===== config.mk =====
export PLATFORM = ihp-sg13g2
export DESIGN_NAME = seg_scan_ctrl
export DESIGN_NICKNAME = d
export VERILOG_FILES = /design/src/rtl/seg_scan_ctrl.sv
export SDC_FILE = /design/constraint.sdc
export NUM_CORES = 1
export LEC_CHECK = 0
export BUFFER_PORTS_ARGS = -buffer_cell sg13g2_buf_4
export CAP_MARGIN = 20
export CORE_ASPECT_RATIO = 0.5
export CORE_MARGIN = 22
export CORE_UTILIZATION = 30
export CTS_CLUSTER_DIAMETER = 150
export DETAILED_ROUTE_END_ITERATION = 7
export SLEW_MARGIN = 20
export SYNTH_ARGS = -nofsm -noshare
export SYNTH_HDL_FRONTEND = slang
export SYNTH_SLANG_ARGS = --single-unit

===== constraint.sdc =====
create_clock -name clk -period 2.75 [get_ports clk]
set_clock_uncertainty 0.2 [all_clocks]
set_input_delay 0 -clock clk [delete_from_list [all_inputs] [get_ports clk]]
set_output_delay 0 -clock clk [all_outputs]
set_load 0.05 [all_outputs]

===== src/rtl/seg_scan_ctrl.sv =====
// Seven-segment scan controller.
// Cycles through NDIG digits: each one is lit for DIV clocks and then followed by a
// BLANK-clock all-off gap. One hex decoder is shared by all digits.
// A new display word waits in a pending buffer and becomes active only at a frame
// boundary, so a frame never mixes old and new digits.
module seg_scan_ctrl #(
  parameter int NDIG  = 8,
  parameter int DIV   = 1000,
  parameter int BLANK = 16
) (
  input  logic              clk,
  input  logic              rst,
  input  logic              ld_valid,
  output logic              ld_ready,
  input  logic [4*NDIG-1:0] ld_data,
  input  logic [NDIG-1:0]   ld_mask,
  input  logic              lz_en,
  output logic [NDIG-1:0]   dig_sel,
  output logic [3:0]        dig_nib,
  output logic              dig_blank,
  output logic              frame_done
);

  localparam int IDX_W = $clog2(NDIG);
  localparam int CMAX  = (DIV > BLANK) ? DIV : BLANK;
  localparam int CNT_W = (CMAX > 1) ? $clog2(CMAX) : 1;
  localparam logic [CNT_W-1:0] ON_LAST  = CNT_W'(DIV - 1);
  localparam logic [CNT_W-1:0] GAP_LAST = CNT_W'((BLANK > 0) ? BLANK - 1 : 0);
  localparam logic [IDX_W-1:0] IDX_LAST = IDX_W'(NDIG - 1);

  typedef enum logic [1:0] {S_IDLE, S_ON, S_GAP} state_t;

  state_t            r_state, w_state_nxt;
  logic [IDX_W-1:0]  r_idx, w_idx_nxt;
  logic [CNT_W-1:0]  r_cnt, w_cnt_nxt;
  logic              r_fd, w_fd_nxt;
  logic              w_commit, w_adv, w_hs;

  logic              r_pend;
  logic [4*NDIG-1:0] r_pend_data;
  logic [NDIG-1:0]   r_pend_mask;
  logic              r_pend_lz;

  logic [4*NDIG-1:0] r_act_data;
  logic [NDIG-1:0]   r_act_mask;
  logic              r_act_lz;

  logic [NDIG-1:0]   w_supp;
  logic [3:0]        w_nib;

  // A load is accepted only while nothing is waiting in the pending buffer.
  // Commit needs a full buffer, so a handshake and a commit never fall on the same edge.
  assign w_hs     = ld_valid & ~r_pend;
  assign ld_ready = ~r_pend;

  // Leading-zero suppression: walk from the top nibble down while every nibble seen is zero
  always_comb begin
    logic allz;
    w_supp = '0;
    allz   = 1'b1;
    for (int i = NDIG - 1; i >= 0; i--) begin
      allz = allz & (r_act_data[4*i +: 4] == 4'h0);
      if (i != 0) w_supp[i] = r_act_lz & allz;
    end
  end

  assign w_nib = r_act_data[4*r_idx +: 4];

  // Scan sequencer: next state, digit index, dwell counter, commit and frame-end pulse
  always_comb begin
    w_state_nxt = r_state;
    w_idx_nxt   = r_idx;
    w_cnt_nxt   = r_cnt;
    w_commit    = 1'b0;
    w_fd_nxt    = 1'b0;
    w_adv       = 1'b0;
    case (r_state)
      S_IDLE: begin
        if (r_pend) begin
          w_commit    = 1'b1;
          w_state_nxt = S_ON;
          w_idx_nxt   = '0;
          w_cnt_nxt   = '0;
        end
      end
      S_ON: begin
        if (r_cnt == ON_LAST) begin
          w_cnt_nxt = '0;
          if (BLANK == 0) w_adv = 1'b1;
          else            w_state_nxt = S_GAP;
        end else begin
          w_cnt_nxt = r_cnt + CNT_W'(1);
        end
      end
      S_GAP: begin
        if (r_cnt == GAP_LAST) begin
          w_cnt_nxt = '0;
          w_adv     = 1'b1;
        end else begin
          w_cnt_nxt = r_cnt + CNT_W'(1);
        end
      end
      default: w_state_nxt = S_IDLE;
    endcase
    if (w_adv) begin
      if (r_idx != IDX_LAST) begin
        w_idx_nxt   = r_idx + IDX_W'(1);
        w_state_nxt = S_ON;
      end else begin
        // Frame boundary: the only point where a new word may take over.
        w_fd_nxt  = 1'b1;
        w_idx_nxt = '0;
        w_commit  = r_pend;
        if ((r_pend ? r_pend_mask : r_act_mask) == '0) w_state_nxt = S_IDLE;
        else                                            w_state_nxt = S_ON;
      end
    end
  end

  // Sequencer registers
  always_ff @(posedge clk or posedge rst) begin
    if (rst) begin
      r_state <= S_IDLE;
      r_idx   <= '0;
      r_cnt   <= '0;
      r_fd    <= 1'b0;
    end else begin
      r_state <= w_state_nxt;
      r_idx   <= w_idx_nxt;
      r_cnt   <= w_cnt_nxt;
      r_fd    <= w_fd_nxt;
    end
  end

  // Pending buffer: filled by the load handshake, emptied by the commit
  always_ff @(posedge clk or posedge rst) begin
    if (rst) begin
      r_pend      <= 1'b0;
      r_pend_data <= '0;
      r_pend_mask <= '0;
      r_pend_lz   <= 1'b0;
    end else if (w_commit) begin
      r_pend <= 1'b0;
    end else if (w_hs) begin
      r_pend      <= 1'b1;
      r_pend_data <= ld_data;
      r_pend_mask <= ld_mask;
      r_pend_lz   <= lz_en;
    end
  end

  // Active word: replaced only on commit, so it stays fixed for a whole frame
  always_ff @(posedge clk or posedge rst) begin
    if (rst) begin
      r_act_data <= '0;
      r_act_mask <= '0;
      r_act_lz   <= 1'b0;
    end else if (w_commit) begin
      r_act_data <= r_pend_data;
      r_act_mask <= r_pend_mask;
      r_act_lz   <= r_pend_lz;
    end
  end

  // Outputs decode directly from registered state; GAP and IDLE drive every digit line high.
  assign dig_sel    = (r_state == S_ON) ? ~(NDIG'(1) << r_idx) : '1;
  assign dig_nib    = (r_state == S_IDLE) ? 4'h0 : w_nib;
  assign dig_blank  = (r_state == S_ON) ? (~r_act_mask[r_idx] | w_supp[r_idx]) : 1'b1;
  assign frame_done = r_fd;

endmodule


==> results.cfg, run 1 <==
[cells_and_area]
area_growth_pct = 27.3
fillers = 1644
drive_gt1_share_pct = 15.6
multi_input_area_um2 = 3230
antenna_cells = 0
mostFrequentLayoutCell = dfrbpq_1
mostFrequentLayoutCells = dfrbpq_1 (99), mux2_1 (82), buf_4 (58), dlygate4sd3_1 (45), buf_1 (41)
layout.area.seq_um2 = 4850
fin_nets = 547

[power]
peakVddDrop_uv = 3690
powerDensity_nw_per_um2 = 432
total_power_w = 0.00468
p_leak_nw = 1160

[setup_path]
critPathArrivalTime_ps = 2070
required_ps = 2720
crit_path_max_fanout = 8
crit_path_end_kind = flop
startpoint_type = flop
worstSetupPathType = reg -> reg

[synthesis]
synth_cells = 368
ys_warn_count = 1
avgSynthCellArea_um2 = 23.1
synth_flop_cell = dfrbpq_1
synth_nets = 412
synthTopCellsByArea = dfrbpq_1 (57%), mux2_1 (17%), mux4_1 (4.5%), buf_8 (2.2%), o21ai_1 (2.0%)
synth_top_area_cell = dfrbpq_1
synth_area_um2 = 8500
synth_top_area_share_pct = 57.0
ys_seq_elements = 99
seq_area_frac_synth_pct = 57.0
synth_cell_type_count = 31

[detailed_routing]
routed_wl_um = 15000
drtPass1Iterations = 4
final_antenna_net_count = 0
avgViaCountPerCell = 6.28
post_drt_wl_per_cell_um = 29.2
drcViolationCount = 0
drtIter0Drc = 145
vias = 3228

[clock_tree]
cts_buffers = 17
clock_sinks = 99
cts_setup_buffers = 0
insertion_delay_ps = 300
max-clock-path-buffers = 2
htreeDepth = 4
root_buffer = buf_8
clk_pin_slew_ps = 30
cts_tree = built

[sta]
min_period_ps = 2090
setup_viol = 0
rsz0062_at_grt = no
drv_fanout = 1
slew_headroom_pct = 88.1
fmax_ghz = 0.477
worstMarginPinSlew_ps = 299
finalCritPeriodShare_pct = 76.2
hold_viol = 0
hold_ws_ps = 46.9
fin_tns_setup_ps = 0
slew_violations = 0

[floorplanning]
start_util_pct = 30.5
tap_cells = 0
ios = 59
num_rows = 31
die_x_um = 282
core_area_um2 = 27800
die_y_um = 163
dieArea_um2 = 46000

[placed_design]
portBuffers = 58
place.gp.congestion = 0.460
place_hpwl_um = 11300

[grt]
use_metal3_pct = 5.97
grt_overflow = 0
gr-max-usage-layer = Metal2
grt_use_total_pct = 4.43
antenna_found_initial = 0
grt_pass1_wl_um = 23600
grt_max_degree = 17
use_metal4_pct = 0
grt_use_metal2_pct = 12.6
first_global_vias = 3453

[status]
failed_checks = fanout limit
run_status = finished, violations left

[job]
cap_violations = 0

[hold_path]
hp-class = in -> reg
## per-layer routing
layer	vias to the layer above	wire (um)
Metal3	37	5680
Metal1	1700	-
Metal4	0	122
Metal2	1491	9230
Metal5	-	0
## cells in the mapped netlist (2+ instances only)
cell / count
nor4_1: 11
mux2_1: 82
nor3_1: 4
nand2b_1: 10
and2_1: 2
a22oi_1: 6
nand3_1: 8
a21oi_1: 9
nand2_1: 15
nand3b_1: 4
dfrbpq_1: 99
xnor2_1: 5
nand4_1: 11
buf_1: 20
o21ai_1: 19
nor2b_1: 5
nor2_1: 19
a21o_1: 2
inv_1: 8
mux4_1: 10
buf_8: 8
a221oi_1: 2
## layout make-up
class | count | share of cell area, %
clock inverters | 13 | 0.653
clock buffers | 17 | 6.92
flip-flops and latches | 99 | 44.8
multi-input cells | 232 | 29.8
inverters | 8 | 0.402
repair buffers | 145 | 17.4
## critical path, cell delays in order, from the launching register on
cell and delay (ps):
dfrbpq_1 250, and4_2 240, and3_1 210, nand4_1 170, a21oi_2 240, buf_2 210
buf_1 230, mux2_1 210
## state kept, by name (all words and copies together) (netlist names)
signal	flops
r_act_lz	1
r_act_mask	8
r_idx	3
r_pend	1
r_pend_mask	8
r_pend_data	32
r_pend_lz	1
frame_done	1
r_cnt	10
r_act_data	32
r_state	2
## what timing repair did
item / 4_1_cts / 5_1_grt
endpoints found under the hold margin: 43 / 0
resized for setup: 0 / 0
hold buffers: 45 / 0
## path summary, 6_finish.rpt
path | start | to | slack, ps | cells after the start
setup / recovery | r_cnt[0] | r_act_data[11] | 660 | 7
hold reg to reg | r_pend_mask[7] | r_pend_mask[7] | 120 | 2
setup reg to reg | r_cnt[0] | r_act_data[11] | 660 | 7
min in group asynchronous | rst | r_pend_data[10] | 260 | 3
hold / removal | ld_valid | r_pend_mask[7] | 50 | 4
max in group asynchronous | rst | r_pend_data[22] | 1480 | 6
## cell families (layout without fill, tap and decap cells)
family | Yosys count | count (layout) | share of synthesized area, %
compound gates | 39 | 39 | 4.56
xor+xnor | 5 | 5 | 0.853
buf+inv | 37 | 183 | 4.97
flops | 99 | 99 | 57.0
mux | 92 | 92 | 22.0
simple gates | 96 | 96 | 10.6
## stage by stage
step | utilization [%] | cells | worst slack, ps | area, um^2
floorplan | - | 368 | 637 | 8500
global placement | 33.3 | 439 | 743 | 9270
detailed placement | 33.3 | 439 | 664 | 9270
CTS | 38.9 | 514 | 638 | 10800
global route | 38.9 | 514 | 533 | 10800
finish | 38.9 | 514 | 655 | 10800
## where the power goes
group          internal [W]  switching, W  total, W
clock              0.000884      0.000423   0.00131
combinational      0.000392      0.000210  0.000603
sequential          0.00255      0.000213   0.00277
Power figures use the tool's default switching activity.
==> run 2, diff against run 1 <==
Settings changed: ABC_AREA set to 1.
Clock period 2.75 ns to 2 ns, I/O delays scaled along.
==> results.cfg, run 2 <==
[status]
run_status = finished, violations left
failed_checks = fanout limit

[detailed_routing]
wl_metal3_um = 6630
drtPass1Iterations = 4
drcViolationCount = 0
metal4WireLength_um = 336
final_antenna_net_count = 0
post_drt_wl_per_cell_um = 25.7
routed_wl_um = 16600
drt-metal2-wl_um = 9670
avgViaCountPerCell = 5.87
vias = 3801
drtIter0Drc = 167

[cells_and_area]
drive_gt1_share_pct = 26.3
area_growth_pct = 29.2
mostFrequentLayoutCells = dfrbpq_1 (99), nand2_2 (83), buf_4 (61), nand3_1 (55), dlygate4sd3_1 (50)
mostFrequentLayoutCell = dfrbpq_1
antenna_cells = 0
fin_nets = 680
fin_cells = 647
largestRegisters = r_act_data x32, r_pend_data x32, r_cnt x10

[grt]
grt_use_total_pct = 4.87
grt_overflow = 0
first_global_vias = 4109
antenna_found_initial = 0
grt_pass1_wl_um = 26600
grt_max_degree = 17

[synthesis]
seq_area_frac_synth_pct = 55.2
yosys-top-cells-count = dfrbpq_1 (99), nand2_2 (83), nand3_1 (55)
synth_most_common_cell = dfrbpq_1
ys_seq_elements = 99
synth_flop_cell = dfrbpq_1
synth_nets = 531
ys_warn_count = 1
synth_area_um2 = 8790
synth_top_area_share_pct = 55.2
avgSynthCellArea_um2 = 18.0
synth_cell_type_count = 27
synth_cells = 487
synth_top_area_cell = dfrbpq_1
synthTopCellsByArea = dfrbpq_1 (55%), nand2_2 (10%), mux2_1 (8.5%), nand3_1 (5.7%), nand2_1 (4.0%)

[setup_path]
critPathArrivalTime_ps = 1610
crit_path_end_kind = primary output
required_ps = 1800
worstSetupPathType = reg -> out
startpoint_type = flop
crit_path_max_fanout = 8

[floorplanning]
die_y_um = 165
dieArea_um2 = 47200
num_rows = 31
ios = 59
die_x_um = 286
core_area_um2 = 28300
tap_cells = 0
start_util_pct = 31.0

[sta]
fmax_ghz = 0.552
rsz0062_at_grt = no
drv_fanout = 1
worstMarginPinSlew_ps = 379
setup_viol = 0
slew_headroom_pct = 84.9
finalCritPeriodShare_pct = 90.6
hold_viol = 0
min_period_ps = 1810
fin_tns_setup_ps = 0
slew_violations = 0

[placed_design]
place.gp.congestion = 0.466
portBuffers = 58
place_hpwl_um = 12700
dp_cells = 567

[clock_tree]
insertion_delay_ps = 300
clk_pin_slew_ps = 30
cts_tree = built
htreeDepth = 4
cts_resized = 0
root_buffer = buf_8
clock_sinks = 99
cts_setup_buffers = 0
cts_buffers = 17
max-clock-path-buffers = 2

[hold_path]
hp-class = in -> reg

[power]
peakVddDrop_uv = 5530
powerDensity_nw_per_um2 = 475
p_leak_nw = 1150

[job]
cap_violations = 0
## run 2: changes by cell type after synthesis, sizes merged, moves of 6 or more
cell   delta
nand2   +117
nor4      -8
nand4     -6
a22oi     +8
nand3    +47
mux4     -10
mux2     -41
inv      +16
nor2     +17
o21ai    -13
nor3     +11
## run 2: layout make-up
cell class | count | area (um^2)
fillers | 1699 | 17000
flip-flops and latches | 99 | 4850
multi-input cells | 337 | 3510
repair buffers | 157 | 2040
clock buffers | 17 | 749
inverters | 24 | 136
clock inverters | 13 | 70.8
## run 2: worst max-delay path: stages (launching register included)
cell      delay [ps]
dfrbpq_1         210
inv_1             90
nor2_1           320
buf_2            200
a22oi_1           70
nand3_1           60
nand2_1           50
a21oi_1          140
buf_4            180
## run 2: power by group
group	internal, W	total, W	switching (W)
Combinational	0.000294	0.000408	0.000114
Sequential	0.00306	0.00318	0.000121
Clock	0.00122	0.00181	0.000595
Total	0.00457	0.00540	0.000830
## run 2: final timing paths
check                                      end  slack (ps)     startpoint  depth (start not counted)
min in group asynchronous       r_pend_data[7]         140            rst                          3
worst min register to register   r_act_data[1]         100  r_act_data[1]                          2
max in group asynchronous       r_pend_mask[5]         950            rst                          5
worst min-delay path            r_pend_mask[6]          70     ld_mask[6]                          3
worst max-delay path                dig_nib[0]         190       r_idx[1]                          8
worst max register to register  r_act_data[17]         260       r_idx[2]                          8
## run 2: metrics by stage
stage | total power, W | instance area [um^2] | hold WS, ps | util (%) | setup slack, ps
finish | 0.00540 | 11400 | 74.6 | 40.1 | 188
detailed placement | 0.00350 | 9720 | -4.68 | 34.3 | 338
CTS | 0.00543 | 11400 | 55.9 | 40.1 | 181
global placement | 0.00350 | 9720 | -5.28 | 34.3 | 441
floorplan | 0.00336 | 8790 | -68.7 | - | 634
global route | 0.00556 | 11400 | 55.1 | 40.1 | 69.5
## run 2: timing repair
item,4_1_cts,5_1_grt
endpoints found under the hold margin,52,0
hold buffers,50,0
endpoints found under the setup margin,0,0
## run 2: layer usage
layer	part of all wire (%)	track usage, %	up-vias
Metal1	-	-	2028
Metal2	58	12.8	1702
Metal3	40	7.31	69
Metal4	2.0	0.0570	2
Metal5	0.024	0	-
## run 2: cells by family (layout without fill, tap and decap cells)
family,after synthesis,after routing,share of synthesized area [%]
XOR/XNOR,1,1,0.165
flip-flops,99,99,55.2
multiplexers,41,41,8.46
buffers and inverters,51,211,4.89
AO/OA/AOI/OAI,35,35,4.14
AND/OR/NAND/NOR,260,260,27.1
==> run 3, diff against run 2 <==
Settings changed: CORE_ASPECT_RATIO 0.5 to unset.
==> results.cfg, run 3 (synthesized netlist as in run 2, its figures left out) <==
[sta]
fmax_ghz = 0.555
fin_tns_setup_ps = 0
worstMarginPinSlew_ps = 343
drv_fanout = 1
rsz0062_at_grt = no
finalCritPeriodShare_pct = 90.1
hold_viol = 0
min_period_ps = 1800
slew_violations = 0
setup_viol = 0
slew_headroom_pct = 86.3

[setup_path]
required_ps = 1800
worstSetupPathType = reg -> out
cpMostUsedCell = nand3_1
cp_cell_sequence = inv_1, nor2_1, buf_1, a21oi_1, nand3_1, nand3_1, nand2b_1, buf_4
crit_path_max_fanout = 7
rr_startpoint = r_cnt[0]
r2r.worst_path.cells = 8
cp-startpoint = r_idx[0]
crit_path_end_kind = primary output
crit-reg2reg-capture = r_act_data[13]
slowest_delay_ps = 300
critPathArrivalTime_ps = 1600
crit_slowest_cell = nor2_1
startpoint_type = flop
r2r_slack_ps = 290

[hold_path]
worstHoldStart = ld_valid
min_to = r_pend_data[6]
hp-class = in -> reg
holdPathStages = 4

[clock_tree]
clk_pin_slew_ps = 30
insertion_delay_ps = 300
clock_sinks = 99
root_buffer = buf_8
htreeDepth = 4
cts_buffers = 17
cts_tree = built
cts_setup_buffers = 0
max-clock-path-buffers = 2

[cells_and_area]
area_growth_pct = 28.1
largestRegisters = r_act_data x32, r_pend_data x32, r_cnt x10
mostFrequentLayoutCell = dfrbpq_1
drive_gt1_share_pct = 26.2
fin_nets = 675
mostFrequentLayoutCells = dfrbpq_1 (99), nand2_2 (83), buf_4 (59), nand3_1 (55), nand2_1 (49)
final_util_pct = 38.7
antenna_cells = 0
fillers = 1776

[grt]
first_global_vias = 4109
antenna_found_initial = 0
grt_pass1_wl_um = 26800
grt_max_degree = 17
grt_use_total_pct = 5.15
grt_overflow = 0

[status]
run_status = finished, violations left
failed_checks = fanout limit

[detailed_routing]
post_drt_wl_per_cell_um = 26.0
metal4WireLength_um = 740
drtPass1Iterations = 4
avgViaCountPerCell = 5.88
drt-metal2-wl_um = 8970
wl_metal3_um = 6970
routed_wl_um = 16700
drcViolationCount = 0
drtIter0Drc = 143
vias = 3775
final_antenna_net_count = 0

[power]
powerDensity_nw_per_um2 = 474
peakVddDrop_uv = 9290
p_leak_nw = 1200

[floorplanning]
dieArea_um2 = 46300
core_area_um2 = 29100
die_x_um = 215
die_y_um = 215
start_util_pct = 30.2
tap_cells = 0
ios = 59
num_rows = 45

[placed_design]
place_hpwl_um = 13200
place.gp.congestion = 0.498
portBuffers = 58

[job]
cap_violations = 0
==> run 3: stage by stage <==
step,instance area (um^2),worst slack [ps],std cells,hold WS (ps),power (W)
6_report,11300,199,642,34.6,0.00534
5_1_grt,11300,41.1,642,45.2,0.00551
4_1_cts,11300,162,642,31.6,0.00538
3_5_place_dp,9740,312,569,-5.19,0.00351
3_3_place_gp,9740,372,569,-5.94,0.00349
2_1_floorplan,8790,634,487,-68.7,0.00336
==> run 3: final cells by class <==
cell class                 instances  area (um^2)  share of cell area [%]
clock buffer                      17          749                    6.66
clock inverter                    13         70.8                   0.629
inverter                          24          136                    1.21
multi-input combinational        337         3510                    31.2
sequential                        99         4850                    43.1
timing repair buffer             152         1940                    17.3
==> run 3: power by group <==
part / switching [W] / internal (W) / total (W)
registers: 0.000120 / 0.00306 / 0.00318
logic: 0.000105 / 0.000250 / 0.000355
clock network: 0.000587 / 0.00122 / 0.00180
total: 0.000812 / 0.00452 / 0.00534
==> run 3: worst max-delay path by stage <==
stage               cells after the start         endpoint
detailed placement                      8   r_act_data[13]
floorplan                               6  r_pend_data[10]
global placement                        8    r_act_data[9]
global route                            8        dig_blank
finish                                  8        dig_blank
CTS                                     8        dig_blank
==> run 3: routing by layer <==
layer	GRT usage [%]	vias up	share of wire [%]
Metal2	12.9	1671	54
Metal1	-	2010	-
Metal4	0.312	0	4.4
Metal5	0	-	0
Metal3	7.97	94	42
==> run 3: timing repair <==
item	CTS	global route
setup endpoints to repair	0	0
hold endpoints to repair	59	0
resized for setup	0	0
hold buffers	43	0
==> run 3: critical path: cells and delay by family, from the launching register on <==
| kind | cells | cell delay (ps) |
|---|---|---|
| buffers and inverters | 3 | 460 |
| AND/OR/NAND/NOR | 4 | 530 |
| AO/OA/AOI/OAI | 1 | 90 |
| flip-flops | 1 | 210 |
